==> config.mk <==
export PLATFORM = asap7
export DESIGN_NAME = acq_seq
export DESIGN_NICKNAME = d
export VERILOG_FILES = /design/src/rtl/acq_seq.sv
export SDC_FILE = /design/constraint.sdc
export NUM_CORES = 1
export LEC_CHECK = 0
export ABC_AREA = 1
export BUFFER_PORTS_ARGS = -buffer_cell BUFx4_ASAP7_75t_R
export CAP_MARGIN = 25
export CORE_MARGIN = 2
export CORE_UTILIZATION = 50
export CORNER = TC
export DETAILED_ROUTE_END_ITERATION = 10
export PLACE_DENSITY = 0.74
export SYNTH_ARGS = -nofsm -noshare
export SYNTH_HDL_FRONTEND = slang
export SYNTH_SLANG_ARGS = --single-unit
==> constraint.sdc <==
# times in ps, capacitances in fF
create_clock -name Mclk -period 529 [get_ports Mclk]
set_clock_uncertainty 10 [all_clocks]
set_input_delay 105.8 -clock Mclk [delete_from_list [all_inputs] [get_ports Mclk]]
set_output_delay 105.8 -clock Mclk [all_outputs]
set_load 0.5 [all_outputs]
==> src/rtl/acq_seq.sv <==
// acq_seq -- acquisition write sequencer for a circular sample buffer.
//
// Fills a pre-trigger window, keeps writing circularly until a trigger is
// accepted, optionally skips a number of sample strobes, and then fills the
// post-trigger window before flagging the buffer as full.
//
// Ports
//   Mclk      in   sole clock, rising edge
//   nReset    in   asynchronous active-low reset
//   Arm       in   start an acquisition (accepted in IDLE or DONE only)
//   Abort     in   cancel the acquisition (takes priority over Arm)
//   SmplEn    in   ADC sample strobe
//   Trig      in   trigger event (only honoured while waiting for it)
//   Depth     in   buffer depth in samples, 0 selects 2^ADDR_W
//   PerCnt    in   pre-trigger sample count
//   Delay     in   post-trigger delay in sample strobes
//   WrEn      out  buffer write enable for the current cycle
//   Wptr      out  buffer write address
//   TrigAddr  out  Wptr captured in the trigger cycle
//   Busy      out  acquisition in progress
//   Ready     out  pre-trigger fill complete
//   Trigd     out  trigger accepted
//   Full      out  acquisition complete
//
// state     | meaning
// ----------+-----------------------------------------------------------
// IDLE      | waiting for Arm, no writes
// PREFILL   | writing the first PerCnt samples
// WAIT_TRIG | circular writes until Trig
// DELAY     | no writes, counting Delay sample strobes
// POSTFILL  | writing PostCnt samples after the trigger
// DONE      | buffer complete, Wptr held, waiting for a new Arm

module acq_seq #(
    parameter int ADDR_W = 12,
    parameter int DLY_W  = 32
) (
    input  logic              Mclk,
    input  logic              nReset,
    input  logic              Arm,
    input  logic              Abort,
    input  logic              SmplEn,
    input  logic              Trig,
    input  logic [ADDR_W-1:0] Depth,
    input  logic [ADDR_W-1:0] PerCnt,
    input  logic [DLY_W-1:0]  Delay,
    output logic              WrEn,
    output logic [ADDR_W-1:0] Wptr,
    output logic [ADDR_W-1:0] TrigAddr,
    output logic              Busy,
    output logic              Ready,
    output logic              Trigd,
    output logic              Full
);

    // One extra bit so a depth of 2^ADDR_W is representable.
    localparam int CW = ADDR_W + 1;

    typedef enum logic [2:0] {
        S_IDLE,
        S_PREFILL,
        S_WAIT_TRIG,
        S_DELAY,
        S_POSTFILL,
        S_DONE
    } state_t;

    state_t state, state_nxt;

    logic [CW-1:0]    depth_q;
    logic [CW-1:0]    per_q;
    logic [CW-1:0]    post_q;
    logic [DLY_W-1:0] dly_q;

    logic [CW-1:0]    pre_cnt;
    logic [CW-1:0]    post_cnt;
    logic [DLY_W-1:0] dly_cnt;

    logic [CW-1:0]    depth_eff;
    logic [CW-1:0]    per_ext;
    logic [CW-1:0]    per_clamp;

    logic arm_acc;
    logic trig_acc;
    logic wr;
    logic wr_adv;
    logic dly_adv;
    logic busy_c;
    logic wrap;

    // Settings as they would be latched by an Arm this cycle.
    always_comb begin
        depth_eff = (Depth == '0) ? (CW'(1) << ADDR_W) : CW'(Depth);
        per_ext   = CW'(PerCnt);
        per_clamp = (per_ext >= depth_eff) ? (depth_eff - CW'(1)) : per_ext;
    end

    assign wrap = ({1'b0, Wptr} == (depth_q - CW'(1)));

    always_ff @(posedge Mclk or negedge nReset) begin
        if (!nReset) begin
            state <= S_IDLE;
        end else begin
            state <= state_nxt;
        end
    end

    always_comb begin
        state_nxt = state;
        arm_acc   = 1'b0;
        trig_acc  = 1'b0;
        wr        = 1'b0;
        dly_adv   = 1'b0;
        busy_c    = 1'b0;

        case (state)
            S_IDLE: begin
                if (Arm) begin
                    arm_acc   = 1'b1;
                    state_nxt = S_PREFILL;
                end
            end
            S_PREFILL: begin
                busy_c = 1'b1;
                // The count only equals PerCnt here when PerCnt is zero:
                // leave without writing.
                if (pre_cnt == per_q) begin
                    state_nxt = S_WAIT_TRIG;
                end else if (SmplEn) begin
                    wr = 1'b1;
                    if (pre_cnt + CW'(1) == per_q) begin
                        state_nxt = S_WAIT_TRIG;
                    end
                end
            end
            S_WAIT_TRIG: begin
                busy_c = 1'b1;
                wr     = SmplEn;
                if (Trig) begin
                    trig_acc  = 1'b1;
                    state_nxt = (dly_q != '0) ? S_DELAY : S_POSTFILL;
                end
            end
            S_DELAY: begin
                busy_c = 1'b1;
                if (SmplEn) begin
                    dly_adv = 1'b1;
                    if (dly_cnt + DLY_W'(1) == dly_q) begin
                        state_nxt = S_POSTFILL;
                    end
                end
            end
            S_POSTFILL: begin
                busy_c = 1'b1;
                wr     = SmplEn;
                if (SmplEn && (post_cnt + CW'(1) == post_q)) begin
                    state_nxt = S_DONE;
                end
            end
            S_DONE: begin
                if (Arm) begin
                    arm_acc   = 1'b1;
                    state_nxt = S_PREFILL;
                end
            end
            default: begin
                state_nxt = S_IDLE;
            end
        endcase

        if (Abort) begin
            state_nxt = S_IDLE;
            arm_acc   = 1'b0;
            trig_acc  = 1'b0;
            dly_adv   = 1'b0;
        end
    end

    assign WrEn   = wr;
    assign Busy   = busy_c;
    // Wptr is held on an Abort edge even if a sample is strobed alongside it.
    assign wr_adv = wr && !Abort;

    always_ff @(posedge Mclk or negedge nReset) begin
        if (!nReset) begin
            depth_q  <= '0;
            per_q    <= '0;
            post_q   <= '0;
            dly_q    <= '0;
            pre_cnt  <= '0;
            post_cnt <= '0;
            dly_cnt  <= '0;
            Wptr     <= '0;
            TrigAddr <= '0;
            Ready    <= 1'b0;
            Trigd    <= 1'b0;
            Full     <= 1'b0;
        end else begin
            if (arm_acc) begin
                depth_q  <= depth_eff;
                per_q    <= per_clamp;
                post_q   <= depth_eff - per_clamp;
                dly_q    <= Delay;
                pre_cnt  <= '0;
                post_cnt <= '0;
                dly_cnt  <= '0;
                Wptr     <= '0;
            end else begin
                if (wr_adv) begin
                    Wptr <= wrap ? '0 : Wptr + ADDR_W'(1);
                    if (state == S_PREFILL) begin
                        pre_cnt <= pre_cnt + CW'(1);
                    end
                    if (state == S_POSTFILL) begin
                        post_cnt <= post_cnt + CW'(1);
                    end
                end
                if (dly_adv) begin
                    dly_cnt <= dly_cnt + DLY_W'(1);
                end
            end

            if (trig_acc) begin
                TrigAddr <= Wptr;
            end

            if (Abort || arm_acc) begin
                Ready <= 1'b0;
                Trigd <= 1'b0;
                Full  <= 1'b0;
            end else begin
                if (state == S_PREFILL && state_nxt == S_WAIT_TRIG) begin
                    Ready <= 1'b1;
                end
                if (trig_acc) begin
                    Trigd <= 1'b1;
                end
                if (state == S_POSTFILL && state_nxt == S_DONE) begin
                    Full <= 1'b1;
                end
            end
        end
    end

endmodule
After elaboration in Yosys (flattened, before gate mapping) --
Cells that the tools add are included.
Cells by class: order comparisons 1, mux-type cells 42, equal/unequal tests 12, reductions and logical operators 21, add/subtract/negate cells 7
Operators by type and width (count):
- two-way mux 13 bit | 8
- two-way mux 32 bit | 2
- == test 13 bit | 3
- two-way mux 12 bit | 3
- adder 32 x 1 -> 32 bit, second input constant | 1
- == test 32 bit | 1
- nonzero test 32 bit | 1
- two-way mux 3 bit | 10
- adder 13 x 1 -> 13 bit, second input constant | 2
- subtractor 13 x 1 -> 13 bit, second input constant | 2
- two-way mux 1 bit | 17
- one-hot mux 3 bit (5 select lines) | 1
- nonzero test 2 bit | 7
- == test 12 x 13 -> 1 bit | 1
- greater-or-equal comparator 12 x 13 -> 1 bit | 1
- subtractor 13 bit | 1
- adder 12 x 1 -> 12 bit, second input constant | 1
- zero test 12 bit | 1
- == test 3 x 2 -> 1 bit, second input constant | 3
- == test 3 bit, second input constant | 3
- logical AND 1 bit | 4
- AND reduction 2 bit | 2
- OR reduction 2 bit | 2
- OR reduction 4 bit | 1
- other kinds (5) | 5
Storage, ports and cells: word-level logic and storage cells 96, register bits 159, output and inout bits 29

Depth between registers and ports, before layout --
depth after elaboration 11, gate-level depth with buffers 22

Worst setup path before layout --
No wires, ideal clock.
path type input to register, from input Depth[6], to register post_q[10], arrival time 541.4 ps, library setup time 21.5 ps, stages 20, slack -43.9 ps, path buffers 2, path through BUFx3 NOR2x1 NAND3x2 NOR2x2 AOI21x1 NAND2x1 OAI21x1 BUFx6f OR3x1 OA21x2 AOI22x1 FAx1 FAx1 INVx1 OAI21x1 AOI21x1 NAND2x1 AOI21x1 OAI21x1 NAND2x1
Between the ends: word-level cells in the longest chain between the ends 5, elaborated cells on any way between the ends 6, those cells by class add/sub (2); order compare (1); mux (2); reduce/logical (1)
RTL lines:
- start, declared | RTL line 44 | input logic [ADDR_W-1:0] Depth,
- zero test 12 bit | RTL line 93 | depth_eff = (Depth == '0) ? (CW'(1) << ADDR_W) : CW'(Depth);
- two-way mux 13 bit (*) | RTL line 93
- subtractor 13 x 1 -> 13 bit / greater-or-equal comparator 12 x 13 -> 1 bit (equally long branches) | RTL line 95 | per_clamp = (per_ext >= depth_eff) ? (depth_eff - CW'(1)) : per_ext;
- two-way mux 13 bit | RTL line 95
- subtractor 13 bit (*) | RTL line 202 | post_q <= depth_eff - per_clamp;
- end signal, assigned | RTL line 202
- end, declared | RTL line 72 | logic [CW-1:0] post_q;
Mark *: on every way between the ends. The rest lies on a longest branch, timed or not. A chain may end at the register's enable or synchronous reset.

Worst setup path in the final report --
from register pre_cnt[3], to output WrEn
Between the ends: word-level cells in the longest chain between the ends 3
RTL lines:
- start, declared | RTL line 75 | logic [CW-1:0] pre_cnt;
- start signal, assigned | RTL line 212 | pre_cnt <= pre_cnt + CW'(1);
- == test 13 bit | RTL line 127 | if (pre_cnt == per_q) begin
- two-way mux 1 bit | RTL line 127
- one-hot mux 1 bit (2 select lines) | RTL line 116 | case (state)
- end, declared | RTL line 47 | output logic WrEn,
Every way passes these cells.

==> flow_summary_export.csv <==
group,metric,value,unit
outcome,status,"finished, final reports clean",
sta,hold_violations,0,
power_and_ir_drop,p_leak,145,nW
logic_synthesis,yosysTopAreaCellShare,34.2,%
sta,finalCritPeriodShare,94.6,%
cts,cts_buffers,17,
setup_path,r2r_start,"dly_cnt[0]$_DFFE_PN0P_",
logic_synthesis,syn_inst,1347,
setup_path,cp-start-kind,"register",
cells_and_area,layout-drive-gt1-share,24.5,%
global_route,grt_util_all_layers,8.66,%
logic_synthesis,synth-xor-area-share,11.6,%
setup_path,end_kind,"output port",
setup_path,critical_path_class,"register to output port",
logic_synthesis,synth_top_cell_by_area,"DFFASRHQNx1",
floorplanning,start_util,51.2,%
sta,fmax,2.00,GHz
floorplanning,core.rowCount,68,
placed_design,place_hpwl,2910,microns
global_route,grt_pass1_wl,5800,microns
route,vias,12208,
cts,clkSinkCount,158,
setup_path,critPathMaxFanout,5,
logic_synthesis,ys.flop_type,"DFFASRHQNx1",
sta,fin_crit,501,ps
cells_and_area,utilization,59.2,%
cells_and_area,fin_cells,1783,
setup_path,startpoint,"pre_cnt[3]$_DFFE_PN0P_",
logic_synthesis,synthArstFlopShare,100,%
sta,slew_headroom,38.5,%
route,wire_per_inst,2.03,microns
placed_design,gp_congestion,0.575,
placed_design,portBuffers,90,
logic_synthesis,synth_simple_gate_area_share,29.2,%
cts,postCtsHoldBufs,0,
cts,clock_path_buffers,2,
global_route,overflow,0,
floorplanning,die_area,516,sq um
logic_synthesis,synth_seq_cells,158,
setup_path,cp_data_required_time,413,ps
sta,worst_pin_slew,197,ps
cts,cts_tree,"done",
logic_synthesis,synthAdderAreaFrac,0.383,%
sta,rsz0062_at_grt,"no",
global_route,grt_max_degree,62,
global_route,grt_pass1_vias,11430,
sta,holdWs,27.3,ps
logic_synthesis,synth_compound_gate_area_share,17.2,%
route,drtIter0Drc,263,
logic_synthesis,synth.yosys.seq_area_share,34.2,%
cells_and_area,antenna_cells,0,
floorplanning,pin_count,91,
setup_path,worst_ep_arrival_time,385,ps
floorplanning,dieWidth,22.7,microns
cells_and_area,nets,1699,
cts,clk_pin_slew,17,ps
setup_path,path_cells,"XNOR2x2, INVx1, OR5x1, OA21x2, OR3x1, AND2x2, BUFx4",
route,drtAntennaViolNets,0,
cts,clkLatencyLatePin,87,ps
logic_synthesis,synth.avg_cell_area,0.130,sq um
logic_synthesis,yosysWarnings,1,
cts,post-cts-setup-buffers,0,
route,routed_via_density,6.85,
worst_hold_path,min_path_type,"input pin to async pin",
route,drc,0,
cells_and_area,fillers,1795,
sta,drv_slew,0,
setup_path,worst_path_max_delay_cell,"DFFASRHQNx1",
power_and_ir_drop,design_power_total,0.998,mW
logic_synthesis,synth_comb_area_leader,"simple AND/OR/NAND/NOR gates",
floorplanning,core_area,342,sq um
logic_synthesis,synth.area.top_cells,"DFFASRHQNx1 34%, XOR2x2 9.9%, NOR2x1 9.5%",
route,firstDrtPassIters,6,
logic_synthesis,netlist_area,175,sq um
power_and_ir_drop,ir_drop,2.35,mV
cts,cts-root-buf,"BUFx4",
route,wirelength,3630,microns
placed_design,dp_cells,1752,
floorplanning,die_height,22.7,microns
cells_and_area,multi_input_area,102,sq um
power_and_ir_drop,power_density,4920,nW/um^2
cts,htree_levels,4,
sta,fin_setup_tns,0,ps
flow_run,cap_violations,0,
sta,setup_viol,0,
cells_and_area,seqCellArea,59.9,sq um
logic_synthesis,netlist-cell-type-count,44,
cells_and_area,area_growth,15.7,%
cts,cts-resized-gates,0,
setup_path,slowest_delay,82,ps
-- final timing paths --
check / cells after the start / end / slack [ps]
min: 1 / dly_cnt[24]$_DFFE_PN0P_ / 27
min in group Mclk: 2 / state[2]$_DFF_PN0_ / 28
min reg2reg: 1 / Full$_DFFE_PN0P_ / 48
max reg2reg: 16 / Ready$_DFFE_PN0P_ / 54
max in group asynchronous: 2 / TrigAddr[8]$_DFFE_PN0P_ / 347
max: 7 / WrEn / 28
-- worst max-delay path, delay by kind of cell (launching register included) --
kind / cells / cell delay [ps]
AND/OR/NAND/NOR: 3 / 108
AO/OA/AOI/OAI: 1 / 28
buffers and inverters: 2 / 39
flip-flops: 1 / 82
XOR/XNOR: 1 / 39
-- report_power, final --
part / leakage [nW] / total [mW] / internal [mW] / switching (mW)
Clock: 7.00 / 0.308 / 0.162 / 0.146
Combinational: 113 / 0.348 / 0.175 / 0.173
Sequential: 25.2 / 0.341 / 0.302 / 0.0394
-- cells in the mapped netlist (11+ instances only) --
| library cell | number |
|---|---|
| AO21x1 | 95 |
| OAI21x1 | 57 |
| NOR2x1 | 191 |
| NAND3x1 | 31 |
| INVx1 | 198 |
| AND3x1 | 54 |
| AO32x1 | 43 |
| BUFx2 | 36 |
| XOR2x2 | 108 |
| AOI21x1 | 44 |
| NAND2x1 | 149 |
| OR2x2 | 11 |
| NOR3x1 | 15 |
| AND4x1 | 13 |
| OAI22x1 | 15 |
| DFFASRHQNx1 | 158 |
| XNOR2x2 | 16 |
| AND2x2 | 32 |
| OR3x1 | 12 |
-- kinds of logic after synthesis --
family | after synthesis
adders and majority gates | 4
AOI/OAI and AO/OA | 276
buffers and inverters | 253
DFF | 158
and+or+nand+nor | 529
xor gates and xnor gates | 126
other | 1
-- layout by cell type, fill, tap and decap left out, drive strengths merged, types with 12 or more instances in the layout --
cell	netlist	routed
XOR2	109	109
OR3	12	12
AO21	97	97
NAND3	32	32
AOI21	44	44
XNOR2	17	17
TIEHI	1	158
BUF	49	181
NOR3	16	16
AND3	54	54
NOR2	197	197
NAND2	155	155
DFFASRHQN	158	158
OAI21	57	57
INV	204	215
AND2	33	33
AND4	13	13
AO32	43	43
OAI22	15	15
-- metrics by stage --
| step | area [sq um] | worst slack (ps) |
|---|---|---|
| after global routing | 203 | 13.8 |
| final | 203 | 28.3 |
| after detailed placement | 198 | -39.8 |
| after CTS | 203 | 22.6 |
| after floorplan | 183 | -36.3 |
| after global placement | 198 | -28.7 |
-- area by class of cell --
| class | count | share of cell area (%) |
|---|---|---|
| flip-flops and latches | 158 | 29.6 |
| inverters | 204 | 4.49 |
| clock buffers | 20 | 1.92 |
| multi-input cells | 935 | 50.5 |
| tie cells | 158 | 3.41 |
| clock inverters | 11 | 0.511 |
| well taps | 136 | 1.96 |
| repair buffers | 161 | 7.66 |
-- per-layer routing --
metal  GRT usage (%)  vias up  wire length, microns
M6                 0        0                     0
M2              18.3     6746                  1260
M4              1.53       93                   267
M1                 -     4753                     -
M5              2.29        0                   121
M3              19.5      616                  1980
M7                 0        -                     0
-- registers in the layout (all words and copies together) (netlist names) --
name,cells
per_q,12
dly_q,32
pre_cnt,13
Full,1
post_cnt,13
Wptr,12
state,3
Ready,1
TrigAddr,12
depth_q,13
post_q,13
dly_cnt,32
Trigd,1
Power figures use the tool's default switching activity.
